[config.mk]
export PLATFORM = ihp-sg13g2
export DESIGN_NAME = param_delay_pipe
export DESIGN_NICKNAME = d
export VERILOG_FILES = /design/src/rtl/param_delay_pipe_pkg.sv /design/src/rtl/param_pipe_stage.sv /design/src/rtl/param_delay_pipe.sv
export SDC_FILE = /design/constraint.sdc
export NUM_CORES = 1
export LEC_CHECK = 0
export BUFFER_PORTS_ARGS = -buffer_cell sg13g2_buf_1
export CORE_AREA = 18 18 81 84
export CTS_CLUSTER_DIAMETER = 200
export DETAILED_ROUTE_END_ITERATION = 10
export DIE_AREA = 0 0 99 102
export GPL_TIMING_DRIVEN = 0
export PLACE_DENSITY = 0.58
export SYNTH_ARGS = -nofsm -noshare
export SYNTH_HDL_FRONTEND = slang
export SYNTH_SLANG_ARGS = --single-unit
[constraint.sdc]
create_clock -name clk -period 0.8 [get_ports clk]
set_input_delay 0.16 -clock clk [delete_from_list [all_inputs] [get_ports clk]]
set_output_delay 0.16 -clock clk [all_outputs]
set_load 0.1 [all_outputs]
[src/rtl/param_delay_pipe_pkg.sv]
// Shared constants and helpers for the parameterised delay pipeline.
// Benches use the legal-range limits when sweeping parameters.
package param_delay_pipe_pkg;

  localparam int unsigned WIDTH_MAX = 64;
  localparam int unsigned DEPTH_MAX = 16;

  // Ceiling log2; callers pass DEPTH+1, so n is always at least 2.
  function automatic int unsigned pdp_clog2(input int unsigned n);
    int unsigned r;
    r = 0;
    for (int unsigned i = 0; i < 32; i++) begin
      if ((64'd1 << i) < 64'(n)) r = i + 1;
    end
    return r;
  endfunction

  localparam int unsigned CW_MAX = pdp_clog2(DEPTH_MAX + 1);

endpackage

[src/rtl/param_pipe_stage.sv]
// One pipeline slot: WIDTH-bit data register plus valid bit.
// The slot loads on enable and returns to INIT on reset or flush.
module param_pipe_stage #(
  parameter int unsigned      WIDTH = 4,
  parameter logic [WIDTH-1:0] INIT  = '0
) (
  input  logic             clk,
  input  logic             rst,
  input  logic             flush,
  input  logic             en,
  input  logic [WIDTH-1:0] d_in,
  input  logic             v_in,
  output logic [WIDTH-1:0] d_q,
  output logic             v_q
);

  always_ff @(posedge clk or posedge rst) begin
    if (rst) begin
      d_q <= INIT;
      v_q <= 1'b0;
    end else if (flush) begin
      d_q <= INIT;
      v_q <= 1'b0;
    end else if (en) begin
      d_q <= d_in;
      v_q <= v_in;
    end
  end

endmodule

[src/rtl/param_delay_pipe.sv]
// DEPTH-stage registered delay line with valid/ready on both ends.
// A stall freezes every stage; there is no bubble collapsing.
module param_delay_pipe
  import param_delay_pipe_pkg::*;
#(
  parameter int unsigned          WIDTH = 4,
  parameter int unsigned          DEPTH = 2,
  parameter logic [WIDTH_MAX-1:0] INIT  = '0,
  localparam int unsigned         CW    = pdp_clog2(DEPTH + 1)
) (
  input  logic             clk,
  input  logic             rst,
  input  logic             flush,
  input  logic             in_valid,
  output logic             in_ready,
  input  logic [WIDTH-1:0] in_data,
  output logic             out_valid,
  input  logic             out_ready,
  output logic [WIDTH-1:0] out_data,
  output logic [CW-1:0]    count
);

  localparam logic [WIDTH-1:0] INIT_W = INIT[WIDTH-1:0];

  logic [WIDTH-1:0] d [DEPTH];
  logic [DEPTH-1:0] v;
  logic             adv;
  logic             acc;
  logic             leave;

  // Whole line moves together whenever the tail is empty or being drained.
  assign adv      = !v[DEPTH-1] || out_ready;
  assign in_ready = adv;
  assign acc      = in_valid && adv;
  assign leave    = v[DEPTH-1] && out_ready;

  assign out_data  = d[DEPTH-1];
  assign out_valid = v[DEPTH-1];

  for (genvar i = 0; i < DEPTH; i++) begin : g_stage
    logic [WIDTH-1:0] d_in;
    logic             v_in;

    if (i == 0) begin : g_head
      assign d_in = in_data;
      assign v_in = in_valid;
    end else begin : g_body
      assign d_in = d[i-1];
      assign v_in = v[i-1];
    end

    param_pipe_stage #(
      .WIDTH (WIDTH),
      .INIT  (INIT_W)
    ) u_stage (
      .clk   (clk),
      .rst   (rst),
      .flush (flush),
      .en    (adv),
      .d_in  (d_in),
      .v_in  (v_in),
      .d_q   (d[i]),
      .v_q   (v[i])
    );
  end

  // Occupancy tracks accepts minus departures; flush drops everything.
  always_ff @(posedge clk or posedge rst) begin
    if (rst) begin
      count <= '0;
    end else if (flush) begin
      count <= '0;
    end else if (acc && !leave) begin
      count <= count + CW'(1);
    end else if (leave && !acc) begin
      count <= count - CW'(1);
    end
  end

endmodule

# Word-level counts from Yosys, hierarchy flattened
# Index checks and enable logic that the tools add are counted.
[word_totals]
register_bits = 12
in_bits = 9
output_inout_bits = 8
[op_classes]
n_addsub = 2
mux = 11
n_reduce_logical = 10
[ops]
columns = ["operator", "count"]
rows = [
  ["$mux 4", 4],
  ["$mux 2", 3],
  ["$logic_and 1x1->1", 4],
  ["$mux 1", 4],
  ["$logic_not 1->1", 3],
  ["$reduce_bool 3->1", 1],
  ["$add 2x1->2 const B", 1],
  ["$reduce_bool 2->1", 1],
  ["$sub 2x1->2 const B", 1],
  ["$logic_or 1x1->1", 1],
]

# Longest topological paths before layout
# Gate-level depths: netlist of run 1.
[logic_depth]
depth_word = 8
mapped_depth = 5
mapped_depth_nobuf = 4

# Hierarchy
# From an unflattened synthesis of run 1, not the netlist that was laid out.
[unflattened]
hier_cells = 58
hier_area_um2 = 990.6
[by_module_without_submodules]
columns = ["module", "instances", "cells_per_inst", "area_each_um2", "seq_area_each_um2"]
rows = [
  ["param_pipe_stage", 2, 21, 377.4, 244.9],
  ["param_delay_pipe", 1, 16, 235.8, 98.0],
]

# Worst setup path before layout of run 1
# OpenSTA, ideal clock, no wires.
[synth_timing]
path_type = "register to register"
start = "register g_stage[1].u_stage.v_q"
end = "register g_stage[0].u_stage.d_q[0]"
t_arrival_ps = 1024
slack_ps = -356
stages_incl_launch_ff = 6
n_path_buf = 1
synth_period_minus_slack_ps = 1156
path_cell_list = "dfrbpq_1 nor2b_2 inv_4 buf_16 nand2_2 a21oi_2"
[synth_via]
elab_chain_cells = 3
[synth_rtl]
columns = ["item", "line", "text"]
rows = [
  ["from (decl)", "param_pipe_stage.sv:14", "output logic v_q"],
  ["from (signal assigned)", "param_pipe_stage.sv:26", "v_q <= v_in;"],
  ["$logic_not 1->1", "param_delay_pipe.sv:32", "assign adv = !v[DEPTH-1] || out_ready;"],
  ["$logic_or 1x1->1", "param_delay_pipe.sv:32", ""],
  ["via in_ready", "param_delay_pipe.sv:15", "output logic in_ready,"],
  ["$reduce_bool 2->1 (no line)", "-", ""],
  ["to (signal assigned)", "param_pipe_stage.sv:25", "d_q <= d_in;"],
  ["to (decl)", "param_pipe_stage.sv:13", "output logic [WIDTH-1:0] d_q,"],
]
# The timed path passes the listed nets, and every way through them passes these cells.
# A chain may end at the register's enable or synchronous reset.

# Worst setup path in the final report of run 1
[layout_timing]
start = "register g_stage[1].u_stage.v_q"
end = "register count[1]"
[layout_via]
elab_chain_cells = 6
word_cells_on_any_way = 11
cone_classes = "2 x mux; 9 x reduce/logical"
[layout_rtl]
columns = ["item", "line", "text"]
rows = [
  ["$logic_not 1->1", "param_delay_pipe.sv:32", ""],
  ["$logic_or 1x1->1", "param_delay_pipe.sv:32", ""],
  ["$logic_and 1x1->1", "param_delay_pipe.sv:34", "assign acc = in_valid && adv;"],
  ["$logic_and 1x1->1 / $logic_not 1->1 (equally long branches)", "param_delay_pipe.sv:73, param_delay_pipe.sv:75", ""],
  ["$mux 2 / $logic_and 1x1->1 (equally long branches)", "param_delay_pipe.sv:73, param_delay_pipe.sv:75", ""],
  ["$mux 2 / $reduce_bool 3->1 (equally long branches)", "-", ""],
  ["to (signal assigned)", "param_delay_pipe.sv:74", "count <= count + CW'(1);"],
  ["to (signal assigned)", "param_delay_pipe.sv:76", "count <= count - CW'(1);"],
  ["to (decl)", "param_delay_pipe.sv:20", "output logic [CW-1:0] count"],
]
# Parallel ways exist; a longest one is shown, timed or not.

==> results of run 1 <==
==> report_power, final <==
group / internal, W / total [W] / switching, W
clock: 0.0000891 / 0.000211 / 0.000122
sequential: 0.000849 / 0.000866 / 0.0000164
combinational: 0.0000816 / 0.000227 / 0.000145
total: 0.00102 / 0.00130 / 0.000284
==> registers in the layout, summed over array words and instances, names as in the netlist <==
| signal | count |
|---|---|
| count | 2 |
| g_stage.u_stage.v_q | 2 |
| g_stage.u_stage.d_q | 8 |
==> how the worst max path moves through the flow <==
stage / startpoint / end / slack [ns]
floorplan: g_stage[1].u_stage.v_q / g_stage[1].u_stage.d_q[0] / -0.17
global placement: g_stage[1].u_stage.v_q / in_ready / -0.27
detailed placement: g_stage[1].u_stage.v_q / in_ready / -0.35
CTS: g_stage[1].u_stage.v_q / count[1] / -0.07
global route: g_stage[1].u_stage.v_q / in_ready / -0.11
finish: g_stage[1].u_stage.v_q / count[1] / -0.09
==> timing repair <==
| item | 4_1_cts | 5_1_grt |
|---|---|---|
| hold buffers | 0 | 0 |
| resized for setup | 22 | 11 |
| gates cloned | 0 | 0 |
| setup buffers | 5 | 1 |
| setup endpoints to repair | 18 | 13 |
==> cell families (layout without fill, tap and decap cells) <==
logic type,Yosys count,in the layout,share of synthesized area (%)
flip-flops,12,12,53.91
buffers and inverters,5,35,6.822
AND/OR/NAND/NOR,26,26,21.30
multiplexers,2,2,3.328
AO/OA/AOI/OAI,12,12,14.64
==> final cells by class <==
class / instances / share of cell area, %
sequential: 12 / 41.44
multi-input combinational: 40 / 31.43
timing repair buffer: 27 / 22.18
clock buffer: 4 / 2.408
inverter: 3 / 2.028
buffer: 1 / 0.5070
==> critical path, stage by stage (launching register included) <==
cell and delay, ns:
dfrbpq_2 0.20, buf_1 0.07, buf_2 0.09, buf_2 0.08, nor2b_1 0.07, a22oi_1 0.10, mux2_1 0.18
==> cell usage in the layout, fill, tap and decap left out, drive strengths merged <==
master  count
buf        32
nand2      18
dfrbpq     12
a21oi      11
nor2b       6
inv         3
nor2        2
mux2        2
a22oi       1
==> routing by layer <==
layer / vias up / wire, um / track usage, %
Metal5: - / 0 / 0
Metal4: 0 / 0 / 0
Metal3: 0 / 837 / 4.348
Metal2: 192 / 1125 / 7.475
Metal1: 255 / - / -
==> cell usage after synthesis <==
cell      count  area, um^2
a21oi_1       2       18.14
a21oi_2       9       130.6
a22oi_1       1       10.85
buf_1         1       7.258
buf_16        1       45.36
dfrbpq_1     12       587.9
inv_1         2       10.89
inv_4         1       10.89
mux2_1        2       36.29
nand2_1      10       72.58
nand2_2       8       87.09
nor2_1        2       14.52
nor2b_1       5       45.36
nor2b_2       1       12.70
==> metrics by stage <==
stage | hold slack, ns | cells | setup TNS (ns) | setup slack [ns]
after global routing | 0.1464 | 87 | -0.5440 | -0.1109
after CTS | 0.1521 | 86 | -0.1685 | -0.07115
final | 0.1581 | 87 | -0.2147 | -0.09038
after detailed placement | 0.2862 | 78 | -3.230 | -0.3545
after global placement | 0.2811 | 73 | -0.4759 | -0.2657
after floorplan | 0.2635 | 57 | -1.667 | -0.1676
==> impl_metrics.ini, run 1 <==
[outcome]
status = complete, but fails checks
violations = negative setup slack

[synthesis]
ys.warnings.count = 1
syn_area_um2 = 1090
ys_types = 14
ys_seq_elements = 12
synth.avg_cell_area_um2 = 19.13
yosysSeqAreaShare_pct = 53.91
syn_nets = 66
netlist_instances = 57

[layout]
antennaDiodeCount = 0
design_area_um2 = 1432
layout-drive-gt1-share_pct = 50.57
regArea_um2 = 593.3
post-route-util_pct = 35.70
fillCellCount = 278
area_growth_syn_to_layout_pct = 31.28
final_nets = 97
multi_input_area_um2 = 450.0

[min_path]
min_from = in_data[1]
hold_depth = 3
worstHoldPathType = primary input to flop
min_to = g_stage[0].u_stage.d_q[1]

[critical_path]
r2r_end = count[1]
worstRegToRegCells = 6
cp-start-kind = flop
worstSetupPathType = flop to flop
required_ns = 0.86
worst_ep_arrival_time_ns = 0.95
cp_max_fo = 2
end_kind = flop
reg2reg_from = g_stage[1].u_stage.v_q
r2r_setup_slack_ns = -0.09

[power]
ir_worst_vdd_mv = 8.976
power.density_nw_per_um2 = 910.7
cellLeakagePower_nw = 167.1
finalPower_w = 0.001304

[grt]
globalRouteOverflowTotal = 0
track_usage_pct = 2.879
grt_pass1_wl_um = 3196
grt_pass1_vias = 515
antenna_found_initial = 0
grt_start_max_net_pins = 9

[timing]
min_period_over_period_pct = 111.3
setup_viol = 4
fin_crit_ns = 0.8904
timing.final.hold_violations = 0
fmax_mhz = 1123
slew_viol_final = 0
clock_skew_ns = 0.002806
fin_ws_ns = -0.09038
drv_fanout = 0
slew_headroom_pct = 90.26
rsz0062_at_grt = yes
tightest_slew_ns = 0.2443

[clocking]
cts_buffers = 3
clk_latency_ns = 0.16
cts.sinks = 12
clk_pin_slew_ns = 0.07
clock_path_buffers = 2
cts_tree = built
cts_root_buf = buf_2
htreeDepth = 1

[drt]
first_pass_iters = 2
wl_per_cell_um = 22.55
route.detailed.drc = 0
avgViaCountPerCell = 5.138
vias = 447
drt-total-wl_um = 1962
drt-initial-drc-count = 28
ant_nets = 0

[place]
place.gp.congestion = 0.4549
io_buffer_count = 16
dpl.hpwl_um = 1499
placed_area_um2 = 1248

[floorplanning]
std_cell_rows = 17
start_util_pct = 27.19
boundaryPins = 17
core-area_um2 = 4010
die_x_um = 99
die_area_um2 = 10100
nWellTaps = 0
fp.dieH_um = 102

[job]
max_cap_viol_count = 0
Power figures use the tool's default switching activity.
==> run 2: changes to the inputs <==
- CTS_CLUSTER_SIZE: unset -> 4
- PLACE_DENSITY: 0.58 -> 0.49
==> run 2 against run 1 <==
The run still ends with negative setup slack unresolved; sequential power barely moved; global-route usage grew 0.13 points; die area did not move; fmax shrank 4.0%.
==> impl_metrics.ini, run 2 (synthesis results as in run 1) <==
[critical_path]
end_kind = primary output
reg2reg_from = g_stage[1].u_stage.v_q
cp_max_fo = 2
r2r_setup_slack_ns = -0.11
cp-startpoint = g_stage[1].u_stage.v_q
worstRegToRegCells = 8
worstSetupPathType = flop to primary output
crit_path_end = in_ready
cp-start-kind = flop
required_ns = 0.64
worst_ep_arrival_time_ns = 0.77
r2r_end = g_stage[0].u_stage.d_q[0]

[grt]
antenna_found_initial = 0
track_usage_pct = 3.004
globalRouteOverflowTotal = 0
grt_pass1_wl_um = 3160
grt_start_max_net_pins = 9
use_metal4_pct = 0
use_metal2_pct = 6.206
grt_pass1_vias = 502
metal3_usage_pct = 5.797
grt.busiest_layer = Metal2

[outcome]
violations = negative setup slack
status = complete, but fails checks

[floorplanning]
fp.dieH_um = 102
die_area_um2 = 10100
nWellTaps = 0
std_cell_rows = 17
boundaryPins = 17
core-area_um2 = 4010
start_util_pct = 27.19
die_x_um = 99

[layout]
top_register = g_stage.u_stage.d_q
largest_register_ff_count = 8
final_nets = 97
layout_commonest_cell = buf_1
design_area_um2 = 1468
reg.largest.list = g_stage.u_stage.d_q x8, count x2, g_stage.u_stage.v_q x2
most-common-layout-cells = buf_1, nand2_1, a21oi_2, dfrbpq_1, nand2_2
area_growth_syn_to_layout_pct = 34.61
layout-drive-gt1-share_pct = 41.38
stdcell_count = 87
antennaDiodeCount = 0

[drt]
wl_per_cell_um = 23.25
drt-initial-drc-count = 29
metal3_length_um = 1086
avgViaCountPerCell = 5.092
drt-total-wl_um = 2023
dr_wl_metal4_um = 10
wl_metal2_um = 925
vias = 443
route.detailed.drc = 0
first_pass_iters = 4
ant_nets = 0

[timing]
min_period_over_period_pct = 116.0
fmax_mhz = 1078
slew_viol_final = 0
fin_crit_ns = 0.9278
setup_viol = 9
drv_fanout = 0
fin_ws_ns = -0.1278
rsz0062_at_grt = yes
tightest_slew_ns = 0.2617
clock_skew_ns = 0.002042
slew_headroom_pct = 89.56
timing.final.hold_violations = 0

[clocking]
cts_root_buf = buf_2
clk_latency_ns = 0.17
cts.sinks = 12
clk_pin_slew_ns = 0.07
htreeDepth = 1
clock_path_buffers = 2
cts_buffers = 3
postCtsHoldBufs = 0
cts_tree = built

[place]
placed_area_um2 = 1248
io_buffer_count = 16
numPlacedInstances = 78
dpl.hpwl_um = 1498
place.gp.congestion = 0.4739

[power]
cellLeakagePower_nw = 169.2
power.density_nw_per_um2 = 894.9
ir_worst_vdd_mv = 4.084

[min_path]
worstHoldPathType = primary input to flop

[job]
max_cap_viol_count = 0
==> run 2: changes by cell type in the layout (fill, tap and decap cells not counted) <==
| cell | previous run | this run |
|---|---|---|
| nand2_2 | 14 | 8 |
| buf_4 | 6 | 4 |
| buf_1 | 16 | 18 |
| nand2_1 | 4 | 10 |
| buf_16 | 1 | 3 |
| buf_2 | 7 | 5 |
==> run 2: cell type report <==
| type | count | area [um^2] |
|---|---|---|
| Timing Repair Buffer | 27 | 375.6 |
| Sequential cell | 12 | 593.3 |
| Buffer | 1 | 7.258 |
| Multi-Input combinational cell | 40 | 428.2 |
| Clock buffer | 4 | 34.47 |
| Inverter | 3 | 29.03 |
| Fill cell | 260 | 2542 |
==> run 2: worst min path at each step <==
| stage | start | endpoint | slack [ns] | depth (start not counted) |
|---|---|---|---|---|
| floorplan | in_data[1] | g_stage[0].u_stage.d_q[1] | 0.26 | 2 |
| global placement | g_stage[1].u_stage.d_q[3] | g_stage[1].u_stage.d_q[3] | 0.29 | 2 |
| detailed placement | g_stage[1].u_stage.d_q[3] | g_stage[1].u_stage.d_q[3] | 0.29 | 2 |
| CTS | in_data[3] | g_stage[0].u_stage.d_q[3] | 0.14 | 3 |
| global route | in_data[3] | g_stage[0].u_stage.d_q[3] | 0.13 | 3 |
| finish | in_data[3] | g_stage[0].u_stage.d_q[3] | 0.15 | 3 |
==> run 2: repair_timing <==
action	4_1_cts	5_1_grt
setup buffers	6	1
endpoints found under the setup margin	18	16
gates cloned	0	0
resized for setup	22	7
==> run 2: critical path, stage by stage, from the launching register on <==
cell	delay, ns
dfrbpq_2	0.20
nor2b_2	0.13
buf_8	0.10
inv_8	0.03
buf_16	0.07
buf_16	0.08
==> run 2: metrics by stage <==
step                      utilization, %  setup WS, ns  setup TNS, ns  hold WS (ns)  total power [W]
after floorplan                        -       -0.1676         -1.667        0.2635         0.001033
after global placement             30.23       -0.2784        -0.5965        0.2854         0.001071
after detailed placement           31.13       -0.5934         -3.192        0.2933         0.001078
after CTS                          35.16       -0.1391        -0.7035        0.1431         0.001312
after global routing               36.61       -0.1944         -1.505        0.1261         0.001366
final                              36.61       -0.1278        -0.8793        0.1487         0.001314
==> run 2: per-layer routing <==
metal / share of wire, % / up-vias
Metal1: - / 253
Metal2: 46 / 188
Metal3: 54 / 2
Metal4: 0.49 / 0
Metal5: 0 / -
==> run 2: report_power, final <==
group | switching (W) | internal (W)
Sequential | 0.0000143 | 0.000849
Clock | 0.000127 | 0.0000892
Combinational | 0.000145 | 0.0000892
Total | 0.000286 | 0.00103
==> run 3: changes to the inputs <==
- CELL_PAD_IN_SITES_DETAIL_PLACEMENT: unset -> 2
- CELL_PAD_IN_SITES_GLOBAL_PLACEMENT: unset -> 2
- PLACE_DENSITY: 0.49 -> 0.68
==> run 3 against run 2 <==
The run still ends with negative setup slack unresolved; fmax rose by 8.0%; via count rose by 4.3%; final cell count rose by 1.1%; non-clock buffer count rose by 1; first-iteration DRC count fell by 48%; setup slack improved by 0.068 ns; hold slack barely moved; global-route usage rose by 0.29 points.
==> impl_metrics.ini, run 3 (synthesis results as in run 1) <==
[power]
finalPower_w = 0.001309
ir_worst_vdd_mv = 7.330
power.density_nw_per_um2 = 917.9
cellLeakagePower_nw = 165.3

[grt]
grt_pass1_wl_um = 3528
use_metal2_pct = 7.663
use_metal4_pct = 0
grt.busiest_layer = Metal2
metal3_usage_pct = 5.686
globalRouteOverflowTotal = 0
antenna_found_initial = 0
grt_start_max_net_pins = 9
grt_pass1_vias = 535
track_usage_pct = 3.296

[layout]
final_nets = 98
top_register = g_stage.u_stage.d_q
layout_commonest_cell = buf_1
post-route-util_pct = 35.57
area_growth_syn_to_layout_pct = 30.78
reg.largest.list = g_stage.u_stage.d_q x8, count x2, g_stage.u_stage.v_q x2
largest_register_ff_count = 8
layout-drive-gt1-share_pct = 40.91
most-common-layout-cells = buf_1, nand2_1, a21oi_2, dfrbpq_1, nand2_2
antennaDiodeCount = 0
design_area_um2 = 1426
fillCellCount = 292

[clocking]
htreeDepth = 1
cts_buffers = 3
cts_tree = built
clock_path_buffers = 2
cts_root_buf = buf_2
clk_pin_slew_ns = 0.07
clk_latency_ns = 0.18
cts.sinks = 12
postCtsHoldBufs = 0

[place]
place.gp.congestion = 0.4706
preCtsSetupSlack_ns = -0.3792
placed_area_um2 = 1248
dpl.hpwl_um = 1646
io_buffer_count = 16

[timing]
clock_skew_ns = 0.006470
timing.final.hold_violations = 0
fin_crit_ns = 0.8595
drv_fanout = 0
holdWs_ns = 0.1483
fmax_mhz = 1164
setup_viol = 9
slew_viol_final = 0
rsz0062_at_grt = yes
slew_headroom_pct = 89.83
min_period_over_period_pct = 107.4
fin_ws_ns = -0.05947
tightest_slew_ns = 0.2550

[outcome]
violations = negative setup slack
status = complete, but fails checks

[floorplanning]
boundaryPins = 17
core-area_um2 = 4010
die_x_um = 99
die_area_um2 = 10100
std_cell_rows = 17
fp.dieH_um = 102
start_util_pct = 27.19
nWellTaps = 0

[drt]
route.detailed.drc = 0
vias = 462
first_pass_iters = 2
drt-initial-drc-count = 15
ant_nets = 0
wl_per_cell_um = 24.65
avgViaCountPerCell = 5.250
drt-total-wl_um = 2169

[critical_path]
worstRegToRegCells = 6
worstSetupPathType = flop to primary output
reg2reg_from = g_stage[1].u_stage.v_q
end_kind = primary output
required_ns = 0.64
cp_max_fo = 4
worst_ep_arrival_time_ns = 0.70
cp-start-kind = flop
r2r_setup_slack_ns = -0.04
r2r_end = g_stage[0].u_stage.d_q[3]

[job]
max_cap_viol_count = 0

[min_path]
hold_depth = 3
worstHoldPathType = primary input to flop
min_from = in_data[2]
min_to = g_stage[0].u_stage.d_q[2]
==> run 3: worst max-delay path by stage <==
stage | startpoint | end | slack, ns | cells after the start
final | g_stage[1].u_stage.v_q | in_ready | -0.06 | 4
after global routing | g_stage[1].u_stage.v_q | in_ready | -0.12 | 4
after CTS | g_stage[1].u_stage.v_q | in_ready | -0.09 | 4
after detailed placement | g_stage[1].u_stage.v_q | g_stage[1].u_stage.d_q[0] | -0.38 | 7
after global placement | g_stage[1].u_stage.v_q | in_ready | -0.29 | 4
after floorplan | g_stage[1].u_stage.v_q | g_stage[1].u_stage.d_q[0] | -0.17 | 5
==> run 3: per-stage QoR <==
stage	TNS (ns)	cells
after floorplan	-1.667	57
final	-0.2903	88
after global routing	-0.8887	88
after global placement	-0.6504	73
after CTS	-0.08901	85
after detailed placement	-3.512	78
==> run 3: cell type report <==
class	instances	area, um^2	area share [%]
Inverter	3	29.03	2.036
Sequential cell	12	593.3	41.60
Timing Repair Buffer	28	333.9	23.41
Multi-Input combinational cell	40	428.2	30.03
Clock buffer	4	34.47	2.417
Buffer	1	7.258	0.5089
==> run 3: critical path, cell delays in order, from the launching register on <==
cell and delay, ns:
dfrbpq_2 0.20, nor2b_2 0.12, buf_8 0.09, inv_8 0.03, buf_16 0.08
==> run 3: metal layers <==
layer   up-vias  routed length [um]
Metal2      206                1177
Metal4        0                   0
Metal3        0                 992
Metal1      256                   -
Metal5        -                   0
==> run 3: where the power goes <==
group / total (W) / switching [W] / internal, W
Clock: 0.000216 / 0.000127 / 0.0000891
Combinational: 0.000228 / 0.000145 / 0.0000830
Sequential: 0.000865 / 0.0000154 / 0.000849
Total: 0.00131 / 0.000287 / 0.00102
==> run 3: timing repair <==
action,4_1_cts,5_1_grt
resized for setup,21,5
setup buffers,4,3
endpoints found under the setup margin,18,13
